### config.mk
export PLATFORM = ihp-sg13g2
export DESIGN_NAME = ibis_tmds_rx
export DESIGN_NICKNAME = d
export VERILOG_FILES = /design/src/rtl/ibis_tmds_rx.sv
export SDC_FILE = /design/constraint.sdc
export NUM_CORES = 1
export LEC_CHECK = 0
export BUFFER_PORTS_ARGS = -buffer_cell sg13g2_buf_4
export CORE_ASPECT_RATIO = 0.7
export CORE_MARGIN = 20
export CORE_UTILIZATION = 40
export CTS_CLUSTER_DIAMETER = 30
export CTS_CLUSTER_SIZE = 6
export DETAILED_ROUTE_END_ITERATION = 8
export GPL_TIMING_DRIVEN = 0
export PLACE_DENSITY_LB_ADDON = 0.15
export SKIP_CTS_REPAIR_TIMING = 1
export SLEW_MARGIN = 25
export SYNTH_ARGS = -nofsm -noshare
export SYNTH_HDL_FRONTEND = slang
export SYNTH_SLANG_ARGS = --single-unit
### constraint.sdc
create_clock -name aclk -period 1.4 [get_ports aclk]
set_clock_uncertainty 0.1 [all_clocks]
set_input_delay 0.07 -clock aclk [delete_from_list [all_inputs] [get_ports aclk]]
set_output_delay 0.07 -clock aclk [all_outputs]
set_load 0.02 [all_outputs]
### src/rtl/ibis_tmds_rx.sv
`default_nettype none
// ============================================================================
//  Module   : ibis_tmds_rx
//  Brief    : Single-channel TMDS receiver. Hunts for control-token alignment
//             in a serial bitstream, verifies phase over several tokens, then
//             decodes aligned 10-bit symbols into video bytes or control codes.
//             A watchdog drops lock after too many consecutive video words.
//  Revision : 1.0 - initial release
// ============================================================================
module ibis_tmds_rx #(
  parameter int LOCK_COUNT     = 4,
  parameter int WATCHDOG_WORDS = 4096
) (
  input  logic       aclk,
  input  logic       areset,
  input  logic       enable,
  input  logic       in_serial,
  output logic       locked,
  output logic       out_valid,
  output logic       data_enable,
  output logic [1:0] control,
  output logic [7:0] data
);

  localparam int              WD_W       = $clog2(WATCHDOG_WORDS + 1);
  localparam logic [3:0]      LOCK_LIMIT = 4'(LOCK_COUNT);
  localparam logic [WD_W-1:0] WD_LIMIT   = WD_W'(WATCHDOG_WORDS);
  localparam logic [WD_W-1:0] WD_ONE     = WD_W'(1);

  localparam logic [1:0] ST_HUNT   = 2'd0;
  localparam logic [1:0] ST_VERIFY = 2'd1;
  localparam logic [1:0] ST_LOCKED = 2'd2;

  // Control tokens as they appear in the shift register (sr[9] leftmost).
  localparam logic [9:0] TOK_C00 = 10'b1101010100;
  localparam logic [9:0] TOK_C01 = 10'b0010101011;
  localparam logic [9:0] TOK_C10 = 10'b0101010100;
  localparam logic [9:0] TOK_C11 = 10'b1010101011;

  logic [1:0]      state_q,  state_d;
  logic [9:0]      sr_q,     sr_d;
  logic [3:0]      bitcnt_q, bitcnt_d;
  logic [3:0]      match_q,  match_d;
  logic [WD_W-1:0] wd_q,     wd_d;
  logic            valid_q,  valid_d;
  logic            de_q,     de_d;
  logic [1:0]      ctrl_q,   ctrl_d;
  logic [7:0]      data_q,   data_d;

  logic            w_is_tok;
  logic [1:0]      w_tok_val;
  logic [7:0]      w_vid_d;
  logic [7:0]      w_vid_byte;
  logic            w_boundary;
  logic [3:0]      w_bitcnt_inc;
  logic [3:0]      w_match_inc;
  logic [WD_W-1:0] w_wd_inc;

  assign w_boundary   = (bitcnt_q == 4'd0);
  assign w_bitcnt_inc = (bitcnt_q == 4'd9) ? 4'd0 : bitcnt_q + 4'd1;
  assign w_match_inc  = match_q + 4'd1;
  assign w_wd_inc     = wd_q + WD_ONE;

  // Classify the current shift-register contents as one of the four tokens.
  always_comb begin
    w_is_tok  = 1'b1;
    w_tok_val = 2'b00;
    case (sr_q)
      TOK_C00: w_tok_val = 2'b00;
      TOK_C01: w_tok_val = 2'b01;
      TOK_C10: w_tok_val = 2'b10;
      TOK_C11: w_tok_val = 2'b11;
      default: w_is_tok  = 1'b0;
    endcase
  end

  // Undo the optional inversion, then the XOR/XNOR transition chain.
  always_comb begin
    w_vid_d       = sr_q[9] ? ~sr_q[7:0] : sr_q[7:0];
    w_vid_byte    = 8'h00;
    w_vid_byte[0] = w_vid_d[0];
    for (int i = 1; i < 8; i++) begin
      w_vid_byte[i] = sr_q[8] ? (w_vid_d[i] ^ w_vid_d[i-1])
                              : ~(w_vid_d[i] ^ w_vid_d[i-1]);
    end
  end

  // Alignment state machine, phase counter, watchdog and output decode.
  always_comb begin
    sr_d     = {in_serial, sr_q[9:1]};
    state_d  = state_q;
    bitcnt_d = bitcnt_q;
    match_d  = match_q;
    wd_d     = wd_q;
    valid_d  = 1'b0;
    de_d     = de_q;
    ctrl_d   = ctrl_q;
    data_d   = data_q;
    case (state_q)
      ST_HUNT: begin
        if (w_is_tok) begin
          state_d  = ST_VERIFY;
          bitcnt_d = 4'd1;
          match_d  = 4'd1;
        end
      end
      ST_VERIFY: begin
        bitcnt_d = w_bitcnt_inc;
        if (w_boundary) begin
          if (w_is_tok) begin
            match_d = w_match_inc;
            if (w_match_inc == LOCK_LIMIT) begin
              state_d = ST_LOCKED;
              wd_d    = '0;
            end
          end else begin
            state_d  = ST_HUNT;
            match_d  = 4'd0;
            bitcnt_d = 4'd0;
          end
        end
      end
      ST_LOCKED: begin
        bitcnt_d = w_bitcnt_inc;
        if (w_boundary) begin
          if (w_is_tok) begin
            wd_d    = '0;
            valid_d = 1'b1;
            de_d    = 1'b0;
            ctrl_d  = w_tok_val;
          end else if (w_wd_inc == WD_LIMIT) begin
            // Too long without a token: abandon lock, drop this word.
            state_d  = ST_HUNT;
            wd_d     = '0;
            match_d  = 4'd0;
            bitcnt_d = 4'd0;
          end else begin
            wd_d    = w_wd_inc;
            valid_d = 1'b1;
            de_d    = 1'b1;
            data_d  = w_vid_byte;
          end
        end
      end
      default: begin
        state_d  = ST_HUNT;
        match_d  = 4'd0;
        bitcnt_d = 4'd0;
        wd_d     = '0;
      end
    endcase
  end

  // Register update; all state freezes while enable is low.
  always_ff @(posedge aclk) begin
    if (areset) begin
      state_q  <= ST_HUNT;
      sr_q     <= 10'd0;
      bitcnt_q <= 4'd0;
      match_q  <= 4'd0;
      wd_q     <= '0;
      valid_q  <= 1'b0;
      de_q     <= 1'b0;
      ctrl_q   <= 2'b00;
      data_q   <= 8'h00;
    end else if (enable) begin
      state_q  <= state_d;
      sr_q     <= sr_d;
      bitcnt_q <= bitcnt_d;
      match_q  <= match_d;
      wd_q     <= wd_d;
      valid_q  <= valid_d;
      de_q     <= de_d;
      ctrl_q   <= ctrl_d;
      data_q   <= data_d;
    end
  end

  // A pending strobe stays registered but is hidden until enable returns.
  assign out_valid   = valid_q & enable;
  assign locked      = (state_q == ST_LOCKED);
  assign data_enable = de_q;
  assign control     = ctrl_q;
  assign data        = data_q;

endmodule
`default_nettype wire

Word level (Yosys, flattened, before mapping)
Index checks and enable logic that the tools add are counted.
- bits in registers: 45
- input port bits: 4
- output and inout bits: 13
- word-level logic and storage cells: 104
- $add $sub $neg: 3
- equality and inequality tests: 18
- muxes and demuxes: 45
- bitwise gates (word level): 19
- reduce and logical (&&, ||, !) cells: 10
- operators by type and width (operator ; number):
    2-to-1 mux 13 bit ; 6
    2-to-1 mux 4 bit ; 12
    one-hot mux 13 bit (3 select lines) ; 1
    one-hot mux 4 bit (3 select lines) ; 2
    == test 10 bit (second input constant) ; 2
    2-to-1 mux 1 bit ; 14
    2-to-1 mux 2 bit ; 7
    adder 13 x 1 -> 13 bit (second input constant) ; 1
    == test 13 bit (second input constant) ; 1
    inequality test 2 bit (second input constant) ; 6
    one-hot mux 2 bit (3 select lines) ; 2
    AND reduction 6 bit ; 2
    == test 10 x 8 -> 1 bit (second input constant) ; 1
    == test 10 x 9 -> 1 bit (second input constant) ; 1
    NOT 1 bit ; 10
    adder 4 x 1 -> 4 bit (second input constant) ; 2
    2-to-1 mux 8 bit ; 1
    NOT 8 bit ; 1
    AND reduction 4 bit ; 2
    AND reduction 7 bit ; 1
    XOR 1 bit ; 7
    AND reduction 5 bit ; 1
    == test 4 x 3 -> 1 bit (second input constant) ; 1
    == test 4 bit (second input constant) ; 1
    9 further kinds ; 10

Logic depth before layout (Yosys ltp)
- depth in word-level cells: 6
- depth in mapped cells: 9
- mapped depth without buffers: 8

Worst setup path before layout
No wires, ideal clock.
- path type: register to register
- start point: register bitcnt_q[0]
- end point: register wd_q[2]
- setup time: 0.124 ns
- arrival time: 1.214 ns
- data required time: 1.176 ns
- setup slack: -0.038 ns
- cell stages (with the launch flop): 9
- path buffers: 2
- period minus slack after synthesis: 1.438 ns
- cell sequence: dfrbpq_1 buf_8 or4_1 nor4_2 and2_1 a22oi_1 buf_4 or3_1 a21oi_1
- word-level cells in the longest chain between the ends: 3
- elaborated cells between the ends (all ways): 4
- classes of those cells: eq/ne: 2; reduce/logical: 2
- RTL lines (item ; RTL line ; text):
    from (decl) ; 42 ; logic [3:0] bitcnt_q, bitcnt_d;
    from (signal assigned) ; 169 ; bitcnt_q <= bitcnt_d;
    logical NOT 4 bit (*) ; 59 ; assign w_boundary = (bitcnt_q == 4'd0);
    inequality test 2 bit (no source line) / inequality test 2 x 1 -> 1 bit (equally long branches) ; -- ;
    AND reduction 6 bit (no source line) (*) ; -- ;
    to (signal assigned) ; 171 ; wd_q <= wd_d;
    to (decl) ; 44 ; logic [WD_W-1:0] wd_q, wd_d;
Every way passes the cells marked *; elsewhere a longest branch is shown, timed or not.
A chain may end at the register's enable or synchronous reset.

Worst setup path after layout
- start point: register sr_q[8]
- end point: register wd_q[2]
- word-level cells in the longest chain between the ends: 6
- elaborated cells between the ends (all ways): 11
- classes of those cells: eq/ne: 5; mux: 4; reduce/logical: 2
- RTL lines (item ; RTL line ; text):
    from (decl) ; 41 ; logic [9:0] sr_q, sr_d;
    from (signal assigned) ; 168 ; sr_q <= sr_d;
    == test 10 bit (tied with other cells) ; 68 ; case (sr_q)
    OR reduction 4 bit (no source line) (*) ; -- ;
    2-to-1 mux 1 bit (*) ; 68 ;
    2-to-1 mux 13 bit ; 126 ; if (w_is_tok) begin
    2-to-1 mux 13 bit ; 125 ; if (w_boundary) begin
    one-hot mux 13 bit (3 select lines) ; 99 ; case (state_q)
Every way passes the cells marked *; elsewhere a longest branch is shown, timed or not. The select of a mux whose other input is x is not followed.

==> metrics <==
Tot Pwr=2.37 mW; combinational fraction of design power=0.034; pins over their fanout limit=0; Syn. warnings=1; Clock Latency Late Sink=0.24 ns; vias per cell=5.64; Seq/Total Area, Yosys=0.450; CTS buffer count=9; area of the die=22,900 um^2; Area Overhead vs Synth=30.5%; top post-synthesis cells by area=dfrbpq_1, a21oi_1, nand2_1, o21ai_1, nor2_1; min-delay src=areset; CP top delay family=simple AND/OR/NAND/NOR gates; R2R Path Start=sr_q[8]; maximum resistive drop on vdd=0.00468 V; Starting Density=0.427; Critical Path Sink Type=flop; clock buffer depth=2; commonest non-fill, non-tap cell in the layout=tiehi; Port Buffer Count=14; Net Sw Power=0.365 mW; filler instances=692; Ports=17; largest net degree at the start of global routing=9; Slew Limit Headroom=0.907; antenna violations before repair=0; worst setup path startpoint=sr_q[8]; Tap Count=0; Avg Cell Area, Syn=14.7 um^2; Die W=172 um; failing checks=setup timing; share of cells above drive strength 1=0.227; sequential power share=0.735; CP max FO=5; distinct cell type count after synthesis=32; Core ar.=11,500 um^2; first-pass GRT wire length=15.5 mm; Final period util=1.12; status=finished, violations left; Final Slew Violations=0; Pre-Repair DR Iteration Count=4; DRC=0; most frequent CP cell=buf_8; max incr delay on CP=0.23 ns; GRT Total Usage=0.0590; RSZ-0062 raised after global routing=true; Final Hold Violating Endpoints=0; Crit path required time=1.41 ns; Sink Count=45; startpoint type of the worst setup path=flop; global placer's final weighted congestion=0.462; slowest library cell on the worst path=nor4_2; Critical path buffers and inverters=4; setup slack at placement=-0.477 ns; dpl hpwl=7.15 mm; crit path DAT=1.59 ns; actual slew at the worst max-slew pin=0.233 ns; initial DRC count=119; f_max=636 MHz; P_leak=341 nW; minimum clock period=1.57 ns; area leader, netlist=dfrbpq_1; post-synth top area share=0.450; FF+latch count, synth=45; CP Cell Sequence=buf_8 > nand2b_1 > nor4_2 > a21o_1 > buf_8 > a22oi_1 > buf_4 > buf_8 > or3_1 > a21oi_2; gr ovfl total=0; post-route setup slack=-0.172 ns; clock power share=0.232; clk root buf=buf_4; vias in the first global route=2,575; # setup viols final=30; Cells after Synth=334; max_cap viols=0; routed vias=2,559; commonest cells after routing, fill and taps aside=tiehi, buf_1, nand2_1; Avg WL per Cell=22.5 um; Core Rows=23; die height=133 um; CTS tree=done; ANT cells=0; switching part of the total=0.154; H-tree depth=3; final WL=10.2 mm; Antenna Nets Post-Route=0; kind of critical path=flop to flop; hold slack=0.104 ns; nets@finish=457; cell area after synthesis=4900 um^2; Hold Crit Class=primary input to flop; CTS clock-pin slew for the worst setup and hold paths=0.05 ns; Internal Pwr Total=2.00 mW; Cell Pwr Density=370 nW/um^2
-- routing by layer --
layer / vias to the layer above / wire (um) / track usage
Metal4: 0 / 174 / 0
Metal2: 1140 / 5280 / 0.129
Metal3: 28 / 4770 / 0.109
Metal1: 1391 / - / -
Metal5: - / 0 / 0
-- registers in the layout (all words and copies together), names as in the netlist --
register	cells
bitcnt_q	4
control	2
data	8
data_enable	1
match_q	4
sr_q	10
state_q	2
valid_q	1
wd_q	13
-- final cells by class --
| type | count | area (um^2) | area share |
|---|---|---|---|
| repair buffers | 65 | 751 | 0.117 |
| plain buffers | 18 | 227 | 0.0355 |
| multi-input cells | 252 | 2620 | 0.410 |
| clock inverters | 3 | 16.3 | 0.00255 |
| clock buffers | 9 | 131 | 0.0204 |
| tie cells | 45 | 327 | 0.0511 |
| inverters | 17 | 99.8 | 0.0156 |
| flip-flops and latches | 45 | 2220 | 0.348 |
-- power groups by stage --
stage / Sequential (mW) / Clock, mW / Combinational (mW)
after floorplan: 1.76 / 0 / 0.0468
after global placement: 1.76 / 0 / 0.0633
after detailed placement: 1.76 / 0 / 0.0692
after CTS: 1.74 / 0.571 / 0.0694
after global routing: 1.74 / 0.617 / 0.0899
final: 1.74 / 0.549 / 0.0797
-- cells by family (layout without fill, tap and decap cells) --
kind of cell / after synthesis / in the layout / share of synthesized area
AO/OA/AOI/OAI: 80 / 80 / 0.157
XOR/XNOR: 15 / 15 / 0.0444
buffers and inverters: 36 / 112 / 0.0551
flip-flops: 45 / 45 / 0.450
multiplexers: 2 / 2 / 0.00740
other: 1 / 45 / 0.00148
AND/OR/NAND/NOR: 155 / 155 / 0.285
-- synthesized netlist by cell type --
cell	instances
a21o_1	4
nand3b_1	4
dfrbpq_1	45
inv_1	17
nand2_1	39
o21ai_1	29
a22oi_1	7
buf_2	5
nand3_1	10
xnor2_1	8
a21oi_2	1
buf_1	11
or4_1	2
nand2b_1	10
nor4_1	3
nor2_1	34
xor2_1	7
a221oi_1	2
buf_8	1
tiehi	1
buf_4	2
and2_1	10
and3_1	1
nor4_2	4
nor2b_1	5
or2_1	2
nand4_1	10
and4_1	1
a21oi_1	37
mux2_1	2
nor3_1	16
or3_1	4
-- tightest hold or removal path: cells and delay by family --
family / cells / cell delay (ns)
compound gates: 1 / 0.08
buf+inv: 1 / 0.17
simple gates: 1 / 0.09
-- stage by stage --
| step | instance area (um^2) | utilization | std cells | TNS [ns] |
|---|---|---|---|---|
| after floorplan | 5220 | - | 378 | 0 |
| after global placement | 5430 | 0.473 | 392 | -5.91 |
| after detailed placement | 5530 | 0.482 | 407 | -11.11 |
| after CTS | 5680 | 0.495 | 419 | -11.61 |
| after global routing | 6400 | 0.557 | 454 | -4.61 |
| final | 6400 | 0.557 | 454 | -2.41 |
-- worst paths after layout --
kind	slack [ns]	endpoint	depth (start not counted)
min reg2reg	0.17	wd_q[12]	2
max	-0.17	wd_q[2]	10
min	0.10	state_q[1]	3
max reg2reg	-0.17	wd_q[2]	10
Power figures use the tool's default switching activity.
